==> src/rtl/cios_reduce_row_if.sv <==
// Handshake and data bundle for one CIOS reduction row.
interface cios_reduce_row_if #(
    parameter int unsigned WIDTH  = 32,
    parameter int unsigned NWORDS = 8
);
    localparam int unsigned IDX_W = $clog2(NWORDS + 1);

    logic             start_valid;
    logic             start_ready;
    logic [WIDTH-1:0] m_in;
    logic [WIDTH-1:0] carry_in;
    logic             in_valid;
    logic             in_ready;
    logic [WIDTH-1:0] t_word;
    logic [WIDTH-1:0] p_word;
    logic             out_valid;
    logic             out_ready;
    logic [WIDTH-1:0] out_word;
    logic [IDX_W-1:0] out_idx;
    logic             out_last;
    logic             busy;

    // Producer/consumer side (drives requests, takes results)
    modport master (
        output start_valid, m_in, carry_in, in_valid, t_word, p_word, out_ready,
        input  start_ready, in_ready, out_valid, out_word, out_idx, out_last, busy
    );

    // Reduction row side
    modport slave (
        input  start_valid, m_in, carry_in, in_valid, t_word, p_word, out_ready,
        output start_ready, in_ready, out_valid, out_word, out_idx, out_last, busy
    );
endinterface

==> src/rtl/cios_reduce_row.sv <==
// One row of CIOS Montgomery reduction: T' = (T + m*p) >> WIDTH, word-serial.
// Word 0 is handled upstream; this block consumes T[1..NWORDS+1] and p[1..NWORDS-1]
// and emits T'[0..NWORDS] through a single-entry registered output stage.
module cios_reduce_row #(
    parameter int unsigned WIDTH  = 32,
    parameter int unsigned NWORDS = 8
) (
    input  logic                  clk,
    input  logic                  rst_n,
    cios_reduce_row_if.slave      bus
);
    localparam int unsigned IDX_W = $clog2(NWORDS + 1);
    localparam int unsigned J_W   = $clog2(NWORDS + 2);
    localparam int unsigned DW    = 2 * WIDTH;

    typedef enum logic [1:0] {
        ST_IDLE  = 2'd0,
        ST_RUN   = 2'd1,
        ST_DRAIN = 2'd2
    } state_e;

    state_e           state_q, state_d;
    logic [WIDTH-1:0] m_q, m_d;
    logic [WIDTH-1:0] c_q, c_d;
    logic [J_W-1:0]   j_q, j_d;
    logic             out_valid_q, out_valid_d;
    logic [WIDTH-1:0] out_word_q, out_word_d;
    logic [IDX_W-1:0] out_idx_q, out_idx_d;
    logic             out_last_q, out_last_d;
    logic             busy_q, busy_d;
    logic             start_ready_q, start_ready_d;

    logic             in_ready_c;
    logic             accept_c;
    logic             is_last_c;
    logic [WIDTH-1:0] p_eff_c;
    logic [DW-1:0]    sum_c;

    // Accept a new pair only while running and the output slot is free or draining now
    assign in_ready_c = (state_q == ST_RUN) && (!out_valid_q || bus.out_ready);
    assign accept_c   = in_ready_c && bus.in_valid;
    assign is_last_c  = (j_q == J_W'(NWORDS + 1));

    // Upper words (j >= NWORDS) only fold the carry in, so the modulus term is zeroed.
    // With p forced to 0 the same 2*WIDTH adder yields the single carry bit for j = NWORDS
    // and the truncated top word for j = NWORDS+1.
    assign p_eff_c = (j_q < J_W'(NWORDS)) ? bus.p_word : '0;
    assign sum_c   = DW'(bus.t_word) + (DW'(m_q) * DW'(p_eff_c)) + DW'(c_q);

    // Next-state, datapath and output-stage update
    always_comb begin
        state_d       = state_q;
        m_d           = m_q;
        c_d           = c_q;
        j_d           = j_q;
        out_valid_d   = out_valid_q;
        out_word_d    = out_word_q;
        out_idx_d     = out_idx_q;
        out_last_d    = out_last_q;

        case (state_q)
            ST_IDLE: begin
                if (bus.start_valid) begin
                    m_d     = bus.m_in;
                    c_d     = bus.carry_in;
                    j_d     = J_W'(1);
                    state_d = ST_RUN;
                end
            end
            ST_RUN: begin
                if (accept_c) begin
                    c_d = sum_c[DW-1:WIDTH];
                    j_d = j_q + J_W'(1);
                    if (is_last_c) begin
                        state_d = ST_DRAIN;
                    end
                end
            end
            ST_DRAIN: begin
                if (out_valid_q && bus.out_ready && out_last_q) begin
                    state_d = ST_IDLE;
                end
            end
            default: begin
                state_d = ST_IDLE;
            end
        endcase

        if (accept_c) begin
            out_valid_d = 1'b1;
            out_word_d  = sum_c[WIDTH-1:0];
            out_idx_d   = IDX_W'(j_q - J_W'(1));
            out_last_d  = is_last_c;
        end else if (bus.out_ready) begin
            out_valid_d = 1'b0;
        end

        busy_d        = (state_d != ST_IDLE);
        start_ready_d = (state_d == ST_IDLE);
    end

    // State and output registers with synchronous active-low reset
    always_ff @(posedge clk) begin
        if (!rst_n) begin
            state_q       <= ST_IDLE;
            m_q           <= '0;
            c_q           <= '0;
            j_q           <= '0;
            out_valid_q   <= 1'b0;
            out_word_q    <= '0;
            out_idx_q     <= '0;
            out_last_q    <= 1'b0;
            busy_q        <= 1'b0;
            start_ready_q <= 1'b1;
        end else begin
            state_q       <= state_d;
            m_q           <= m_d;
            c_q           <= c_d;
            j_q           <= j_d;
            out_valid_q   <= out_valid_d;
            out_word_q    <= out_word_d;
            out_idx_q     <= out_idx_d;
            out_last_q    <= out_last_d;
            busy_q        <= busy_d;
            start_ready_q <= start_ready_d;
        end
    end

    assign bus.start_ready = start_ready_q;
    assign bus.in_ready    = in_ready_c;
    assign bus.out_valid   = out_valid_q;
    assign bus.out_word    = out_word_q;
    assign bus.out_idx     = out_idx_q;
    assign bus.out_last    = out_last_q;
    assign bus.busy        = busy_q;

endmodule

==> src/flat_wrapper.sv <==
// flat-port wrapper written by rule: the top's interface ports become plain ports
module cios_reduce_row_flat 
#(
    parameter int unsigned WIDTH  = 32,
    parameter int unsigned NWORDS = 8
)
  (clk, rst_n, bus_start_valid, bus_m_in, bus_carry_in, bus_in_valid, bus_t_word, bus_p_word, bus_out_ready, bus_start_ready, bus_in_ready, bus_out_valid, bus_out_word, bus_out_idx, bus_out_last, bus_busy);
  cios_reduce_row_if #(.WIDTH(WIDTH), .NWORDS(NWORDS)) bus_i ();
  input  logic clk;
  input  logic rst_n;
  input wire logic [$bits(bus_i.start_valid)-1:0] bus_start_valid;
  input wire logic [$bits(bus_i.m_in)-1:0] bus_m_in;
  input wire logic [$bits(bus_i.carry_in)-1:0] bus_carry_in;
  input wire logic [$bits(bus_i.in_valid)-1:0] bus_in_valid;
  input wire logic [$bits(bus_i.t_word)-1:0] bus_t_word;
  input wire logic [$bits(bus_i.p_word)-1:0] bus_p_word;
  input wire logic [$bits(bus_i.out_ready)-1:0] bus_out_ready;
  output wire logic [$bits(bus_i.start_ready)-1:0] bus_start_ready;
  output wire logic [$bits(bus_i.in_ready)-1:0] bus_in_ready;
  output wire logic [$bits(bus_i.out_valid)-1:0] bus_out_valid;
  output wire logic [$bits(bus_i.out_word)-1:0] bus_out_word;
  output wire logic [$bits(bus_i.out_idx)-1:0] bus_out_idx;
  output wire logic [$bits(bus_i.out_last)-1:0] bus_out_last;
  output wire logic [$bits(bus_i.busy)-1:0] bus_busy;
  assign bus_i.start_valid = bus_start_valid;
  assign bus_i.m_in = bus_m_in;
  assign bus_i.carry_in = bus_carry_in;
  assign bus_i.in_valid = bus_in_valid;
  assign bus_i.t_word = bus_t_word;
  assign bus_i.p_word = bus_p_word;
  assign bus_i.out_ready = bus_out_ready;
  assign bus_start_ready = bus_i.start_ready;
  assign bus_in_ready = bus_i.in_ready;
  assign bus_out_valid = bus_i.out_valid;
  assign bus_out_word = bus_i.out_word;
  assign bus_out_idx = bus_i.out_idx;
  assign bus_out_last = bus_i.out_last;
  assign bus_busy = bus_i.busy;
  cios_reduce_row #(.WIDTH(WIDTH), .NWORDS(NWORDS)) u_core (.clk(clk), .rst_n(rst_n), .bus(bus_i));
endmodule
==> config.mk <==
export PLATFORM = asap7
export DESIGN_NAME = cios_reduce_row_flat
export DESIGN_NICKNAME = d
export VERILOG_FILES = /design/src/rtl/cios_reduce_row_if.sv /design/src/rtl/cios_reduce_row.sv /design/src/flat_wrapper.sv
export SDC_FILE = /design/constraint.sdc
export NUM_CORES = 2
export LEC_CHECK = 0
export BUFFER_PORTS_ARGS = -buffer_cell BUFx4_ASAP7_75t_R
export CAP_MARGIN = 5
export CORE_ASPECT_RATIO = 0.9
export CORE_MARGIN = 2
export CORE_UTILIZATION = 67
export CORNER = WC
export DETAILED_ROUTE_END_ITERATION = 10
export PLACE_DENSITY_LB_ADDON = 0.3
export REMOVE_ABC_BUFFERS = 1
export SETUP_SLACK_MARGIN = 40.0
export SLEW_MARGIN = 20
export SYNTH_ARGS = -nofsm -noshare
export SYNTH_HDL_FRONTEND = slang
export SYNTH_SLANG_ARGS = --single-unit
==> constraint.sdc <==
# times in ps, capacitances in fF
create_clock -name clk -period 6320 [get_ports clk]
set_input_delay 316 -clock clk [delete_from_list [all_inputs] [get_ports clk]]
set_output_delay 316 -clock clk [all_outputs]
set_load 1 [all_outputs]
Word-level counts from Yosys, hierarchy flattened
Cells that the tools add are included.
- magnitude comparators: 1
- multiplexer cells: 14
- eq/ne operators: 5
- multiply operators: 1
- $add $sub $neg: 4
- shift-type cells: 0
- div/mod/pow operators: 0
- reductions and logical operators: 13
- bitwise gates (word level): 0
- operators by type and width (cell ; count):
    2-to-1 mux 32 bit ; 3
    adder 32 x 64 -> 64 bit ; 1
    adder 64 x 32 -> 64 bit ; 1
    multiplier 32 x 32 -> 64 bit ; 1
    one-hot mux 32 bit (2 select lines) ; 1
    2-to-1 mux 2 bit ; 4
    2-to-1 mux 4 bit ; 2
    one-hot mux 4 bit (2 select lines) ; 1
    one-hot mux 2 bit (3 select lines) ; 1
    nonzero test 2 bit ; 3
    adder 4 x 1 -> 4 bit, second input constant ; 1
    == test 4 bit, second input constant ; 1
    logical AND 1 bit ; 4
    zero test 2 bit ; 2
    less-than comparator 4 bit, second input constant ; 1
    subtractor 4 x 1 -> 4 bit, second input constant ; 1
    AND reduction 3 bit ; 1
    == test 2 x 1 -> 1 bit, second input constant ; 1
    == test 2 bit, second input constant ; 1
    2-to-1 mux 1 bit ; 2
    inequality test 2 x 1 -> 1 bit, second input constant ; 1
    inequality test 2 bit, second input constant ; 1
    AND reduction 2 bit ; 1
    zero test 1 bit ; 1
    logical OR 1 bit ; 1
- register bits after elaboration: 110
- bits in read-only memories: 0
- memories kept: 0
- bits in writable memories: 0
- bits in latches: 0

Logic depth before layout (Yosys ltp)
- depth after elaboration: 7
- gate-level depth with buffers: 38
- gate-level depth less buffers: 29

Least setup slack after synthesis
Ideal clock, no wire load.
- kind: reg-to-reg
- start: reg u_core.j_q[3]
- end: reg u_core.c_q[17]
- setup time: 8.2 ps
- setup slack: 4226.0 ps
- period minus slack after synthesis: 2094.0 ps
- arrival time: 2085.7 ps
- stages on the path, launching flop included: 35
- data required time: 6311.8 ps
- cells stage by stage: DFFHQNx1 BUFx3 BUFx2 BUFx2 BUFx2 BUFx2 BUFx2 NAND2x1 BUFx2 BUFx2 NOR2x1 FAx1 FAx1 FAx1 INVx1 FAx1 OR3x1 FAx1 INVx1 FAx1 FAx1 XOR2x2 NAND2x1 NOR2x1 OA211x2 OA21x2 OR4x1 OA211x2 OA21x2 OA211x2 OA21x2 OR4x1 OA21x2 AO32x1 BUFx3
- longest elaborated chain between the ends: 7
- ends and longest elaborated chain (element ; RTL line ; RTL):
    from (decl) ; cios_reduce_row.sv:25 ; logic [J_W-1:0] j_q, j_d;
    from (signal assigned) ; cios_reduce_row.sv:119 ; j_q <= j_d;
    less-than comparator 4 bit ; cios_reduce_row.sv:47 ; assign p_eff_c = (j_q < J_W'(NWORDS)) ? bus.p_word : '0;
    2-to-1 mux 32 bit ; cios_reduce_row.sv:47 ;
    multiplier 32 x 32 -> 64 bit ; cios_reduce_row.sv:48 ; assign sum_c = DW'(bus.t_word) + (DW'(m_q) * DW'(p_eff_c)) + DW'(c_q);
    adder 32 x 64 -> 64 bit ; cios_reduce_row.sv:48 ;
    adder 64 x 32 -> 64 bit ; cios_reduce_row.sv:48 ;
    2-to-1 mux 32 bit ; cios_reduce_row.sv:71 ; if (accept_c) begin
    one-hot mux 32 bit (2 select lines) ; cios_reduce_row.sv:61 ; case (state_q)
    to (signal assigned) ; cios_reduce_row.sv:107 ; c_q <= '0;
    to (signal assigned) ; cios_reduce_row.sv:118 ; c_q <= c_d;
    to (decl) ; cios_reduce_row.sv:24 ; logic [WIDTH-1:0] c_q, c_d;
Every way passes these cells. The select of a mux whose other input is x is not followed.
A chain may end at the register's enable or synchronous reset.

Worst setup path in the final report
Ends and elaborated chain as after synthesis.

==> metrics <==
share of cells above drive strength 1 0.230; CP Capture Type flop; PortBufs 173; crit start category flop; area grow syn2layout 1.76%; first-pass GRT wire length 21,200 um; CORE AREA 833 um^2; largest net degree at the start of global routing 69; Syn Inst Count 5,372; #FFs+latches synth 110; die area 1090 um^2; Starting Density 0.680; fin crit period 2156 ps; chip height 31.6 um; skew final 8.81 ps; Mapped Avg Cell Area 0.105 um^2; Synth async-reset ratio 0; post-synthesis cell area 566 um^2; required time of the critical path 6402 ps; GPL Wtd Cong 0.663; Inserted Clock Buffers 9; status finished clean; Slew Limit Fails 0; Root Driver BUFx8; post_cts resized 0; Setup WS pre-CTS 4157 ps; fmax 0.464 GHz; M3 WL post-DR 6800 um; drt pass-1 iters 7; DRT antenna net count 0; drt via density 7.23; Hold Crit Class reg2reg; wl on M2 3770 um; Cell Rows 101; clock latency on the worst-skew pair 90 ps; post-detail-place hpwl 11,700 um; die width 34.6 um; Total Wirelength 13,500 um; crit path DAT 2239 ps; H-tree Lvls 3; Setup Fix Bufs, Post-CTS 0; final period utilization 0.341; nets 6,352; grt ovf 0; via count 40,011; GRT Overall Usage 0.152; max_slew headroom 0.190; Ys Warns 1; CTS clock-pin slew for the worst setup and hold paths 35 ps; RSZ-0062 raised after global routing no; final setup fails 0; # IOs 174; critical setup path kind reg2reg; Num Clock Sinks 110; TritonCTS clock tree done; Seq/Total Area, Yosys 0.0566; crit-path max FO 35; final hold vios 0; Slowest-stage cell, CP DFFHQNx3; final setup margin 4164 ps; Initial DRC Count 1,064; TNS Setup 0 ps; Max Root-Sink Buffers 2; CP most frequent cell FAx1; number of maximum-capacitance violations 0; WHS 79.2 ps; Synth cell types 41; n_diodes 0; M4 WL post-DR 2580 um; Hold Buf Count CTS 0; Primary FF master, synth DFFHQNx1; Worst-Margin Slew 259 ps; number of global-route vias before repair 38,865; wire length per cell 2.45 um; DRC 0; CP max stage delay 193 ps
==> metal layers <==
metal | part of all wire | track usage
M5 | 0.028 | 0.0259
M6 | 0.00052 | 0
M2 | 0.28 | 0.341
M4 | 0.19 | 0.0593
M7 | 0 | 0
M3 | 0.50 | 0.314
==> state kept, by name, indices dropped and copies added, names as in the netlist <==
register	cells
u_core.bus.busy	1
u_core.bus.out_idx	4
u_core.bus.out_last	1
u_core.bus.out_valid	1
u_core.bus.out_word	32
u_core.bus.start_ready	1
u_core.c_q	32
u_core.j_q	4
u_core.m_q	32
u_core.state_q	2
==> area by class of cell <==
cell class                 instances  area, um^2
multi-input combinational       3353         440
clock inverter                     6        1.74
inverter                        1545        67.6
tap                              253        7.38
clock buffer                      10        2.01
timing repair buffer             256        25.1
sequential                       110        32.6
fill                            4581         257
==> per-stage QoR <==
stage / instances / area [um^2] / utilization
2_1_floorplan: 5008 / 540 / -
3_3_place_gp: 5511 / 572 / 0.686
3_5_place_dp: 5513 / 572 / 0.686
4_1_cts: 5529 / 576 / 0.690
5_1_grt: 5533 / 576 / 0.691
6_report: 5533 / 576 / 0.691
==> synthesized netlist by cell type, types with 5 or more instances <==
cell | n | share of area
AND2x2 | 119 | 0.018
AND3x1 | 64 | 0.0099
AND4x1 | 21 | 0.0038
AO21x1 | 150 | 0.023
AO221x1 | 11 | 0.0028
AO22x1 | 5 | 0.0012
AO32x1 | 12 | 0.0025
AOI211x1 | 12 | 0.0037
AOI21x1 | 27 | 0.0056
BUFx2 | 358 | 0.046
DFFHQNx1 | 110 | 0.057
FAx1 | 944 | 0.34
INVx1 | 1544 | 0.12
MAJx2 | 56 | 0.013
NAND2x1 | 129 | 0.020
NOR2x1 | 941 | 0.15
NOR3x1 | 12 | 0.0034
OA211x2 | 112 | 0.023
OA21x2 | 76 | 0.014
OAI21x1 | 26 | 0.0054
OR2x2 | 227 | 0.035
OR3x1 | 53 | 0.0082
OR4x1 | 19 | 0.0034
XNOR2x2 | 173 | 0.049
XOR2x2 | 140 | 0.040
==> worst paths after layout <==
path | depth (start not counted) | end | slack, ps | from
worst min register to register | 1 | u_core.bus.out_idx[0] | 79 | u_core.bus.out_idx[0]
worst min-delay path | 1 | u_core.bus.out_idx[0] | 79 | u_core.bus.out_idx[0]
worst max register to register | 26 | u_core.c_q[17] | 4164 | u_core.j_q[3]
worst max-delay path | 26 | u_core.c_q[17] | 4164 | u_core.j_q[3]
==> worst max-delay path, delay by kind of cell (launching register included) <==
| kind | cells | cell delay (ps) |
|---|---|---|
| buf+inv | 3 | 169 |
| simple gates | 7 | 500 |
| flops | 1 | 193 |
| xor+xnor | 1 | 72 |
| fa+ha+maj | 7 | 794 |
| compound gates | 8 | 389 |
==> kinds of logic (layout without fill, tap and decap cells) <==
family,Yosys count,count (layout),share of synthesized area
compound gates,443,443,0.0845
flops,110,110,0.0566
simple gates,1594,1594,0.250
fa+ha+maj,1000,1000,0.353
buf+inv,1909,1817,0.167
xor+xnor,316,316,0.0896
==> cells in the final DEF (no fill, tap or decap), types with 2 or more instances in the layout <==
| cell | count |
|---|---|
| NAND3x1 | 4 |
| AND2x2 | 119 |
| CKINVDCx8 | 2 |
| OA211x2 | 112 |
| NOR3x1 | 12 |
| AOI221x1 | 2 |
| AO221x1 | 11 |
| XNOR2x2 | 173 |
| BUFx4 | 173 |
| NOR2x1 | 941 |
| XNOR2x1 | 3 |
| AO32x1 | 12 |
| AOI211x1 | 12 |
| OAI22x1 | 2 |
| MAJx2 | 56 |
| BUFx3 | 19 |
| BUFx10 | 4 |
| AO22x1 | 5 |
| OA21x2 | 76 |
| AND5x1 | 3 |
| AOI21x1 | 27 |
| BUFx5 | 10 |
| FAx1 | 944 |
| DFFHQNx2 | 32 |
| AND3x1 | 64 |
| AO33x2 | 2 |
| XOR2x2 | 140 |
| NAND2x1 | 129 |
| OR2x2 | 227 |
| DFFHQNx1 | 77 |
| OA31x2 | 2 |
| AOI22x1 | 2 |
| AO21x1 | 150 |
| INVx1 | 1544 |
| OR4x1 | 19 |
| OAI21x1 | 26 |
| BUFx2 | 48 |
| OR3x1 | 53 |
| BUFx8 | 9 |
| AND4x1 | 21 |
Power is not shown: default switching activity piles up to over one toggle a cycle in this logic, so the estimate is an artifact.
